===== src/rtl/lcd_pkg.sv =====
// Shared LCD definitions: word layout, serialiser FSM encoding,
// default timing and the command opcodes used across LCD blocks.
package lcd_pkg;

  localparam int LCD_WORD_W       = 9;
  localparam int LCD_DC_BIT       = 8;
  localparam int LCD_DIV_HALF_DEF = 2;
  localparam int LCD_SETTLE_DEF   = 2;

  typedef enum logic [4:0] {
    ST_IDLE   = 5'b00001,
    ST_SETTLE = 5'b00010,
    ST_SHIFT  = 5'b00100,
    ST_HOLD   = 5'b01000,
    ST_DONE   = 5'b10000
  } lcd_state_e;

  localparam logic [7:0] LCD_CMD_SLPOUT = 8'h11;
  localparam logic [7:0] LCD_CMD_DISPON = 8'h29;
  localparam logic [7:0] LCD_CMD_CASET  = 8'h2A;
  localparam logic [7:0] LCD_CMD_RASET  = 8'h2B;
  localparam logic [7:0] LCD_CMD_RAMWR  = 8'h2C;
  localparam logic [7:0] LCD_CMD_MADCTL = 8'h36;
  localparam logic [7:0] LCD_CMD_COLMOD = 8'h3A;

  function automatic logic [LCD_WORD_W-1:0] lcd_word(
    input logic       dc,
    input logic [7:0] payload
  );
    return {dc, payload};
  endfunction

endpackage


===== src/rtl/lcd_spi_tick.sv =====
// SCK half-period tick: one-cycle pulse every DIV_HALF cycles
// while enabled; the count restarts whenever enable drops.
module lcd_spi_tick
  import lcd_pkg::*;
#(
  parameter int DIV_HALF = LCD_DIV_HALF_DEF
) (
  input  logic sys_clk_50MHz,
  input  logic sys_rst_n,
  input  logic enable,
  output logic tick
);

  localparam logic [7:0] LAST = 8'(DIV_HALF - 1);

  logic [7:0] cnt_q;

  assign tick = enable && (cnt_q == LAST);

  always_ff @(posedge sys_clk_50MHz or negedge sys_rst_n) begin
    if (!sys_rst_n) begin
      cnt_q <= '0;
    end else if (!enable || tick) begin
      cnt_q <= '0;
    end else begin
      cnt_q <= cnt_q + 8'd1;
    end
  end

endmodule


===== src/rtl/lcd_spi_write.sv =====
// 9-bit D/C + byte serialiser, SPI mode 0, MSB first, registered
// outputs; pulses wr_done as CS rises after each complete byte.
module lcd_spi_write
  import lcd_pkg::*;
#(
  parameter int DIV_HALF   = LCD_DIV_HALF_DEF,
  parameter int SETTLE_CYC = LCD_SETTLE_DEF
) (
  input  logic                  sys_clk_50MHz,
  input  logic                  sys_rst_n,
  input  logic                  en_write,
  input  logic [LCD_WORD_W-1:0] data_in,
  output logic                  wr_done,
  output logic                  lcd_cs,
  output logic                  lcd_dc,
  output logic                  lcd_sck,
  output logic                  lcd_mosi
);

  localparam logic [3:0] SETTLE_LAST = 4'(SETTLE_CYC - 1);

  lcd_state_e state_q, state_d;

  logic [3:0] set_q, set_d;
  logic [2:0] bit_q, bit_d;
  logic [7:0] sh_q, sh_d;
  logic       cs_d, sck_d, mosi_d;
  logic       dc_d, done_d;
  logic       tick, shifting, latch;

  assign shifting = (state_q == ST_SHIFT)
                 || (state_q == ST_HOLD);
  assign latch = (state_q == ST_SETTLE)
              && en_write
              && (set_q == SETTLE_LAST);

  lcd_spi_tick #(
    .DIV_HALF(DIV_HALF)
  ) u_tick (
    .sys_clk_50MHz(sys_clk_50MHz),
    .sys_rst_n    (sys_rst_n),
    .enable       (shifting),
    .tick         (tick)
  );

  always_ff @(posedge sys_clk_50MHz or negedge sys_rst_n) begin
    if (!sys_rst_n) begin
      state_q <= ST_IDLE;
    end else begin
      state_q <= state_d;
    end
  end

  always_comb begin
    state_d = state_q;
    unique case (state_q)
      ST_IDLE: begin
        if (en_write) state_d = ST_SETTLE;
      end
      ST_SETTLE: begin
        if (!en_write) state_d = ST_IDLE;
        else if (latch) state_d = ST_SHIFT;
      end
      ST_SHIFT: begin
        if (tick && lcd_sck && (bit_q == 3'd7))
          state_d = ST_HOLD;
      end
      ST_HOLD: begin
        if (tick) state_d = ST_DONE;
      end
      ST_DONE: begin
        state_d = en_write ? ST_SETTLE : ST_IDLE;
      end
      default: state_d = ST_IDLE;
    endcase
  end

  // SCK phase only moves on a tick; MOSI advances on the falling edge
  always_comb begin
    set_d  = '0;
    bit_d  = bit_q;
    sh_d   = sh_q;
    sck_d  = lcd_sck;
    mosi_d = lcd_mosi;
    dc_d   = lcd_dc;
    cs_d   = !((state_d == ST_SHIFT)
            || (state_d == ST_HOLD));
    done_d = (state_d == ST_DONE);
    unique case (state_q)
      ST_SETTLE: begin
        if (latch) begin
          sh_d   = data_in[7:0];
          mosi_d = data_in[7];
          dc_d   = data_in[LCD_DC_BIT];
          bit_d  = '0;
          sck_d  = 1'b0;
        end else if (en_write) begin
          set_d = set_q + 4'd1;
        end
      end
      ST_SHIFT: begin
        if (tick) begin
          if (!lcd_sck) begin
            sck_d = 1'b1;
          end else begin
            sck_d = 1'b0;
            if (bit_q != 3'd7) begin
              bit_d  = bit_q + 3'd1;
              sh_d   = {sh_q[6:0], 1'b0};
              mosi_d = sh_q[6];
            end
          end
        end
      end
      ST_HOLD: begin
        if (tick) mosi_d = 1'b0;
      end
      ST_IDLE, ST_DONE: begin
        sck_d  = 1'b0;
        mosi_d = 1'b0;
      end
      default: ;
    endcase
  end

  always_ff @(posedge sys_clk_50MHz or negedge sys_rst_n) begin
    if (!sys_rst_n) begin
      set_q    <= '0;
      bit_q    <= '0;
      sh_q     <= '0;
      lcd_cs   <= 1'b1;
      lcd_sck  <= 1'b0;
      lcd_mosi <= 1'b0;
      lcd_dc   <= 1'b0;
      wr_done  <= 1'b0;
    end else begin
      set_q    <= set_d;
      bit_q    <= bit_d;
      sh_q     <= sh_d;
      lcd_cs   <= cs_d;
      lcd_sck  <= sck_d;
      lcd_mosi <= mosi_d;
      lcd_dc   <= dc_d;
      wr_done  <= done_d;
    end
  end

endmodule


===== config.mk =====
export PLATFORM = ihp-sg13g2
export DESIGN_NAME = lcd_spi_write
export DESIGN_NICKNAME = d
export VERILOG_FILES = /design/src/rtl/lcd_pkg.sv /design/src/rtl/lcd_spi_tick.sv /design/src/rtl/lcd_spi_write.sv
export SDC_FILE = /design/constraint.sdc
export NUM_CORES = 1
export LEC_CHECK = 0
export BUFFER_PORTS_ARGS = -buffer_cell sg13g2_buf_4
export CAP_MARGIN = 20
export CELL_PAD_IN_SITES_DETAIL_PLACEMENT = 1
export CELL_PAD_IN_SITES_GLOBAL_PLACEMENT = 2
export CORE_AREA = 20 20 109 112
export CTS_BUF_LIST = sg13g2_buf_16
export DETAILED_ROUTE_END_ITERATION = 7
export DIE_AREA = 0 0 129 132
export GPL_TIMING_DRIVEN = 0
export HOLD_SLACK_MARGIN = 0.12
export PLACE_DENSITY_LB_ADDON = 0.1
export SETUP_SLACK_MARGIN = 0.02
export SYNTH_ARGS = -nofsm -noshare
export SYNTH_HDL_FRONTEND = slang
export SYNTH_SLANG_ARGS = --single-unit

===== constraint.sdc =====
create_clock -name sys_clk_50MHz -period 1.4 [get_ports sys_clk_50MHz]
set_clock_uncertainty 0.15 [all_clocks]
set_input_delay 0.07 -clock sys_clk_50MHz [delete_from_list [all_inputs] [get_ports sys_clk_50MHz]]
set_output_delay 0.07 -clock sys_clk_50MHz [all_outputs]
set_load 0.02 [all_outputs]

==> flow_summary.json, run 1 <==
{
  "crit_required_ns": 1.29,
  "fmax_mhz": 752,
  "yosysTopAreaCell": "dfrbpq_1",
  "drt_iter0_drc": 49,
  "initial_core_util": 0.396,
  "netlist_instances": 166,
  "port_buffers": 16,
  "cts_tree": "done",
  "hold_viol": 0,
  "overflow": 0,
  "cpPeakStageDelay_ns": 0.20,
  "cts_buffer_depth": 2,
  "area_growth_pct": 38.6,
  "fp-row-count": 23,
  "routed_wl_mm": 5.95,
  "p_leak_uw": 0.232,
  "grt_start_max_net_pins": 9,
  "power_frac_seq": 0.471,
  "crit_chain": "nor4_2 > nand4_1 > buf_2 > buf_8 > nor3_2 > nor2_2 > buf_8 > mux2_1",
  "max_slew_margin": 0.904,
  "drive_gt1_frac": 0.247,
  "clock-root-buffer": "buf_16",
  "tap_cells": 0,
  "firstDrtPassIters": 4,
  "ys_seq_area_frac": 0.496,
  "clkPwrFrac": 0.452,
  "yosys-top-cells-count": "31 x dfrbpq_1, 18 x nor2_1, 17 x mux2_1, 11 x inv_1",
  "dr_total_vias": 1367,
  "setup_viol": 0,
  "rsz0062_at_grt": "false",
  "synth_flop_cell": "dfrbpq_1",
  "endpoint_kind": "flop",
  "grt_pass1_vias": 1488,
  "multiInputGateArea_um2": 1390,
  "coreArea_um2": 7720,
  "worst_pin_slew_ns": 0.241,
  "fin_setup_tns_ns": 0,
  "n_fill_cell": 497,
  "power_density_nw_per_um2": 659,
  "comb_power_share": 0.077,
  "status": "finished clean",
  "post_drt_wl_per_cell_um": 25.8,
  "postSynthAreaPerCell_um2": 18.4,
  "dp_cells": 191,
  "grt_pass1_wl_mm": 9.81,
  "slew_viol_final": 0,
  "io_pins": 17,
  "synth_cell_types": 31,
  "intPower_uw": 2330,
  "finalCritPeriodShare": 0.950,
  "stdcell_count": 231,
  "whs_ns": 0.166,
  "postLayoutCoreUtil": 0.549,
  "drv_cap": 0,
  "min_period_ns": 1.33,
  "clock_latency_ns": 0.16,
  "antenna_found_initial": 0,
  "critPathSlowestCell": "dfrbpq_1",
  "cts_sinks": 31,
  "critPathMaxFanout": 7,
  "gp_congestion": 0.475,
  "crit_family": "simple AND/OR/NAND/NOR gates",
  "regArea_um2": 1530,
  "die_w_um": 129,
  "clk_pin_slew_worst_paths_ns": 0.02,
  "syn-num-nets": 178,
  "track_usage": 0.0519,
  "hpwl_mm": 4.06,
  "num_antenna_cells": 0,
  "syn_area_um2": 3060,
  "drt_drc_violations_left": 0,
  "synth.top_cell.area_share": 0.496,
  "yosysWarnings": 1,
  "nets": 244,
  "yosys.cell_count.top_type": "dfrbpq_1",
  "criticalPathCategory": "flop to flop",
  "yosys-top-cells-area": "dfrbpq_1 50%, mux2_1 10%, nor2_1 4.3%, xor2_1 3.8%, a21oi_1 2.7%",
  "postPlaceCellArea_um2": 3360,
  "crit_buf_inv": 3,
  "cpMostUsedCell": "buf_8",
  "cts_buffers": 9,
  "drv_fanout": 0,
  "ir_drop_mv": 7.29,
  "final_area_um2": 4240,
  "cp-start-kind": "flop",
  "h-tree-depth": 3,
  "die_y_um": 132,
  "hp-class": "flop to flop",
  "via_per_inst": 5.92,
  "p_sw_uw": 465,
  "drtAntennaViolNets": 0,
  "switching_share": 0.166,
  "ys_ff_latch": 31,
  "die_area_um2": 17000,
  "cp.arrival_ns": 1.22
}
metal layers:
metal	part of all wire	wire length, um	vias up	track usage
Metal4	0.0097	58	0	0
Metal1	-	-	735	-
Metal2	0.58	3420	620	0.134
Metal5	0	0	-	0
Metal3	0.41	2470	12	0.0788
area by class of cell:
type	instances	area share
sequential	31	0.362
clock inverter	1	0.00128
buffer	3	0.0111
multi-input combinational	119	0.329
timing repair buffer	57	0.187
inverter	11	0.0141
clock buffer	9	0.0963
placed cells by master, fill, tap and decap left out, types with 3 or more instances in the layout:
cell / synthesis / layout
nor2b_2: 3 / 3
xnor2_1: 5 / 5
dfrbpq_1: 31 / 23
nor2_1: 18 / 18
buf_8: 1 / 5
nor3_2: 1 / 3
inv_1: 11 / 12
mux2_1: 17 / 17
nor3_1: 6 / 4
buf_16: 1 / 12
xor2_1: 8 / 8
nand3_1: 9 / 9
buf_4: 2 / 16
a21oi_1: 9 / 9
o21ai_1: 6 / 6
nand2_1: 9 / 9
nand2b_1: 6 / 5
nand4_1: 4 / 4
dfrbpq_2: 0 / 8
dlygate4sd3_1: 0 / 9
buf_1: 0 / 24
nor4_1: 3 / 3
state kept, by name, summed over array words and instances, names as in the netlist:
name	cells
lcd_dc	1
lcd_cs	1
sh_q	7
lcd_sck	1
set_q	4
u_tick.cnt_q	8
lcd_mosi	1
bit_q	3
state_q	5
worst reg2reg max path: stages (launching register included):
cell and delay, ns:
dfrbpq_1 0.20, nor4_2 0.15, nand4_1 0.12, buf_2 0.11, buf_8 0.08, nor3_2 0.10
nor2_2 0.08, buf_8 0.09, mux2_1 0.13
cell families (layout without fill, tap and decap cells):
family / after synthesis / count (layout) / share of synthesized area
DFF: 31 / 31 / 0.496
xor gates and xnor gates: 13 / 13 / 0.0617
AOI/OAI and AO/OA: 17 / 17 / 0.0534
buffers and inverters: 16 / 81 / 0.0546
muxes: 19 / 19 / 0.114
and+or+nand+nor: 70 / 70 / 0.220
metrics by stage:
step / worst slack, ns / total power, uW
floorplan: 0.171 / 1420
global route: 0.0208 / 2880
CTS: 0.0234 / 2810
global placement: 0.0119 / 1500
detailed placement: -0.309 / 1510
finish: 0.0695 / 2790
power by group through the flow:
| stage | clock [uW] | sequential, uW | combinational (uW) |
|---|---|---|---|
| after global placement | 0 | 1320 | 177 |
| after detailed placement | 0 | 1320 | 186 |
| final | 1260 | 1320 | 216 |
| after floorplan | 0 | 1320 | 105 |
| after CTS | 1280 | 1310 | 212 |
| after global routing | 1320 | 1320 | 235 |
timing repair:
action / in CTS / in global routing
setup endpoints to repair: 21 / 19
endpoints found under the hold margin: 12 / 0
setup buffers: 14 / 8
hold buffers: 10 / 0
gates resized for setup: 19 / 12
pin swaps: 6 / 5
worst paths after layout:
path,slack [ns],endpoint,depth (start not counted),startpoint
worst min-delay path,0.17,lcd_dc,1,lcd_dc
min in group asynchronous,0.47,state_q[2],3,sys_rst_n
worst max register to register,0.07,sh_q[4],8,u_tick.cnt_q[6]
max in group asynchronous,0.26,u_tick.cnt_q[4],4,sys_rst_n
worst max-delay path,0.07,sh_q[4],8,u_tick.cnt_q[6]
worst min register to register,0.17,lcd_dc,1,lcd_dc
Power figures use the tool's default switching activity.
==> run 2, diff against run 1 <==
- BUFFER_PORTS_ARGS: -buffer_cell sg13g2_buf_4 -> default
- CORE_AREA: 20 20 109 112 -> 20 20 106 109
- DIE_AREA: 0 0 129 132 -> 0 0 126 129
- DONT_BUFFER_PORTS: default -> 1
- clock period: 1.4 -> 1.45 ns (I/O delays scaled with it)
==> flow_summary.json, run 2 (synthesis gave the netlist of run 1 again) <==
{
  "layout_common_cells": "29 x dfrbpq_1, 25 x buf_1, 18 x nor2_1",
  "ir_drop_mv": 4.23,
  "crit_required_ns": 1.34,
  "rsz0062_at_grt": "true",
  "finalCritPeriodShare": 1.02,
  "largest_register_ffs": 8,
  "n_fill_cell": 451,
  "stdcell_count": 220,
  "crit_buf_inv": 4,
  "p_total_uw": 2680,
  "hold_depth": 1,
  "cp-start-kind": "flop",
  "r2r_cells": 9,
  "antenna_found_initial": 0,
  "final_area_um2": 4040,
  "min-delay-start": "sh_q[6]",
  "hpwl_mm": 3.71,
  "area_growth_pct": 31.9,
  "min_period_ns": 1.48,
  "grt_pass1_vias": 1441,
  "critPathMaxFanout": 8,
  "critPathSlowestCell": "or4_1",
  "cpMostUsedCell": "buf_4",
  "crit_family": "simple AND/OR/NAND/NOR gates",
  "top_regs": "u_tick.cnt_q: 8 flops, sh_q: 7 flops, state_q: 5 flops",
  "clock-root-buffer": "buf_16",
  "grtUsagemetal2": 0.144,
  "cts_sinks": 31,
  "cpPeakStageDelay_ns": 0.21,
  "drtAntennaViolNets": 0,
  "routed_wl_mm": 6.02,
  "drv_fanout": 0,
  "die_area_um2": 16300,
  "hold_viol": 0,
  "overflow": 0,
  "slew_viol_final": 0,
  "gr-usage-metal3": 0.0804,
  "max_slew_margin": 0.884,
  "endpoint_kind": "flop",
  "post_drt_wl_per_cell_um": 27.4,
  "p_leak_uw": 0.204,
  "port_buffers": 0,
  "firstDrtPassIters": 4,
  "cts_buffer_depth": 2,
  "die_y_um": 129,
  "whs_ns": 0.165,
  "top_usage_layer": "Metal2",
  "drt_drc_violations_left": 0,
  "cp.arrival_ns": 1.37,
  "worstReg2RegEnd": "sh_q[4]",
  "status": "complete, but fails checks",
  "postPlaceCellArea_um2": 3090,
  "clock_latency_ns": 0.16,
  "drv_cap": 0,
  "tap_cells": 0,
  "die_w_um": 126,
  "cts_tree": "done",
  "crit_chain": "buf_16 > buf_4 > nand2b_2 > or4_1 > buf_4 > nor2b_2 > nor2_2 > buf_2 > mux2_1",
  "coreArea_um2": 7110,
  "io_pins": 17,
  "dp_cells": 170,
  "initial_core_util": 0.431,
  "track_usage": 0.0539,
  "grt_use_metal4": 0,
  "fin_setup_tns_ns": -0.166,
  "ff2ff_setup_slack_ns": -0.03,
  "hp-class": "flop to flop",
  "setup_viol": 8,
  "fp-row-count": 22,
  "clk_pin_slew_worst_paths_ns": 0.02,
  "power_density_nw_per_um2": 664,
  "regMostFlops": "u_tick.cnt_q",
  "grt_start_max_net_pins": 32,
  "worst_pin_slew_ns": 0.292,
  "final_common_cell": "dfrbpq_1",
  "grt_pass1_wl_mm": 9.31,
  "h-tree-depth": 3,
  "finalWorstSetupSlack_ns": -0.0265,
  "min_to": "sh_q[6]",
  "criticalPathCategory": "flop to flop",
  "drive_gt1_frac": 0.177,
  "num_antenna_cells": 0,
  "drt_iter0_drc": 40,
  "nets": 233,
  "r2r-start": "state_q[3]",
  "cts_buffers": 9,
  "fmax_mhz": 677,
  "gp_congestion": 0.485,
  "dr_total_vias": 1335,
  "violations": "setup timing",
  "via_per_inst": 6.07
}
-- run 2: cell types whose count changed in the layout (fill, tap and decap cells not counted), moves of 2 or more --
cell / previous run / this run
buf_4: 16 / 4
dfrbpq_1: 23 / 29
dfrbpq_2: 8 / 2
buf_8: 5 / 2
buf_2: 2 / 4
dlygate4sd3_1: 9 / 11
-- run 2: power by group --
part,switching [uW],internal [uW]
combinational,84.1,98.8
clock,317,901
sequential,46.0,1230
-- run 2: how the worst max path moves through the flow --
stage | slack, ns | endpoint | startpoint | cells past startpoint
after floorplan | 0.22 | lcd_sck | state_q[4] | 6
after global placement | 0.06 | lcd_mosi | state_q[4] | 6
after global routing | -0.1 | sh_q[4] | state_q[4] | 10
final | -0.03 | sh_q[4] | state_q[3] | 9
after CTS | 0.01 | state_q[4] | state_q[4] | 13
after detailed placement | -0.32 | sh_q[5] | state_q[4] | 9
-- run 2: stage by stage --
| step | setup slack (ns) | util |
|---|---|---|
| 2_1_floorplan | 0.221 | - |
| 3_3_place_gp | 0.0564 | 0.431 |
| 3_5_place_dp | -0.322 | 0.435 |
| 4_1_cts | 0.0103 | 0.547 |
| 5_1_grt | -0.0990 | 0.568 |
| 6_report | -0.0265 | 0.568 |
-- run 2: layout make-up --
class	count	area [um2]	share of cell area
plain buffers	5	107	0.0265
clock buffers	9	408	0.101
clock inverters	1	5.44	0.00135
inverters	11	59.9	0.0148
multi-input cells	119	1400	0.347
flip-flops and latches	31	1520	0.377
repair buffers	44	532	0.132
-- run 2: what timing repair did --
item                                   CTS  global route
endpoints found under the hold margin   47             0
setup buffers                           19             8
hold buffers                            11             0
pin swaps                                4             7
setup endpoints to repair               20            16
resized for setup                       11             9
-- run 2: layer usage --
layer   part of all wire  vias to the layer above  wire [um]
Metal1                 -                      704          -
Metal2              0.56                      623       3390
Metal3              0.43                        8       2610
Metal4            0.0042                        0         25
Metal5                 0                        -          0
==> run 3, diff against run 2 <==
- REMOVE_ABC_BUFFERS: default -> 1
- clock period: 1.45 -> 1.51 ns (I/O delays scaled with it)
==> flow_summary.json, run 3 (synthesis gave the netlist of run 1 again) <==
{
  "nets": 216,
  "die_y_um": 129,
  "largest_register_ffs": 8,
  "cts_tree": "done",
  "fmax_mhz": 702,
  "final_common_cell": "dfrbpq_1",
  "track_usage": 0.0490,
  "drtAntennaViolNets": 0,
  "grt_pass1_vias": 1318,
  "rsz0062_at_grt": "true",
  "finalWorstSetupSlack_ns": 0.0860,
  "antenna_found_initial": 0,
  "die_w_um": 126,
  "clk_pin_slew_worst_paths_ns": 0.02,
  "status": "finished clean",
  "drv_fanout": 0,
  "stdcell_count": 203,
  "via_per_inst": 6.36,
  "cp-start-kind": "flop",
  "top_regs": "u_tick.cnt_q: 8 flops, sh_q: 7 flops, state_q: 5 flops",
  "crit_required_ns": 1.39,
  "initial_core_util": 0.431,
  "power_density_nw_per_um2": 680,
  "routed_wl_mm": 5.61,
  "drv_cap": 0,
  "coreArea_um2": 7110,
  "cts_buffers": 9,
  "p_leak_uw": 0.218,
  "drive_gt1_frac": 0.148,
  "min_period_ns": 1.42,
  "regMostFlops": "u_tick.cnt_q",
  "port_buffers": 0,
  "post-place-ws_ns": -0.102,
  "worst_pin_slew_ns": 0.243,
  "slew_viol_final": 0,
  "die_area_um2": 16300,
  "cts_sinks": 31,
  "area_growth_pct": 22.2,
  "post_drt_wl_per_cell_um": 27.7,
  "grt_start_max_net_pins": 32,
  "hpwl_mm": 3.64,
  "drt_drc_violations_left": 0,
  "cts_buffer_depth": 2,
  "dr_total_vias": 1291,
  "layout_common_cells": "29 x dfrbpq_1, 18 x nor2_1, 17 x mux2_1, 17 x buf_1, 12 x inv_1",
  "setup_viol": 0,
  "finalCritPeriodShare": 0.943,
  "hold_viol": 0,
  "overflow": 0,
  "cp.arrival_ns": 1.31,
  "clock-root-buffer": "buf_16",
  "criticalPathCategory": "flop to flop",
  "num_antenna_cells": 0,
  "dp_cells": 165,
  "grt_pass1_wl_mm": 8.57,
  "fp-row-count": 22,
  "tap_cells": 0,
  "fin_setup_tns_ns": 0,
  "gp_congestion": 0.494,
  "firstDrtPassIters": 4,
  "endpoint_kind": "flop",
  "ir_drop_mv": 4.56,
  "clock_latency_ns": 0.16,
  "drt_iter0_drc": 37,
  "max_slew_margin": 0.903,
  "io_pins": 17,
  "h-tree-depth": 3,
  "hp-class": "flop to flop",
  "critPathMaxFanout": 8
}
[run 3: cell count changes in the layout (fill, tap and decap cells not counted), sizes merged]
| cell | previous run | this run |
|---|---|---|
| buf | 47 | 30 |
[run 3: worst max-delay path, cell delays in order (launching register included)]
cell	delay (ns)
dfrbpq_1	0.21
nor4_2	0.15
nand4_1	0.19
buf_4	0.16
nor3_2	0.13
nor2_2	0.14
mux2_1	0.17
[run 3: final cells by class]
class                      instances  area [um2]
clock inverter                     1        5.44
timing repair buffer              32         345
fill                             455        3370
multi-input combinational        119        1400
inverter                          11        59.9
clock buffer                       9         408
sequential                        31        1520
[run 3: path summary, 6_finish.rpt]
kind / cells after the start / slack, ns / from / to
min in group asynchronous: 2 / 0.38 / sys_rst_n / u_tick.cnt_q[7]
worst max-delay path: 6 / 0.09 / u_tick.cnt_q[5] / sh_q[3]
worst max register to register: 6 / 0.09 / u_tick.cnt_q[5] / sh_q[3]
max in group asynchronous: 4 / 0.24 / sys_rst_n / lcd_sck
worst min register to register: 1 / 0.16 / sh_q[2] / sh_q[2]
worst min-delay path: 1 / 0.16 / sh_q[2] / sh_q[2]
[run 3: metrics by stage]
stage	utilization	cell area (um2)	total power, uW	hold WS (ns)
after global routing	0.526	3740	2620	0.169
after detailed placement	0.420	2980	1350	0.0356
after floorplan	-	2950	1320	0.0189
final	0.526	3740	2540	0.165
after global placement	0.415	2950	1340	0.0248
after CTS	0.509	3620	2560	0.165
[run 3: layer usage]
| layer | vias to the layer above | global-route usage | wire length, um |
|---|---|---|---|
| Metal4 | 0 | 0 | 72 |
| Metal1 | 672 | - | - |
| Metal2 | 611 | 0.127 | 3070 |
| Metal3 | 8 | 0.0760 | 2470 |
| Metal5 | - | 0 | 0 |
[run 3: report_power, final]
| group | switching [uW] | total [uW] | internal [uW] |
|---|---|---|---|
| Combinational | 72.1 | 151 | 79.3 |
| Clock | 298 | 1160 | 865 |
| Sequential | 43.0 | 1230 | 1180 |
| Total | 413 | 2540 | 2130 |
[run 3: timing repair]
| item | 4_1_cts | 5_1_grt |
|---|---|---|
| setup buffers | 4 | 8 |
| endpoints found under the hold margin | 47 | 0 |
| pin swaps | 5 | 5 |
| setup endpoints to repair | 13 | 12 |
| cloned | 0 | 0 |
| gates resized for setup | 4 | 7 |
| hold buffers | 11 | 0 |
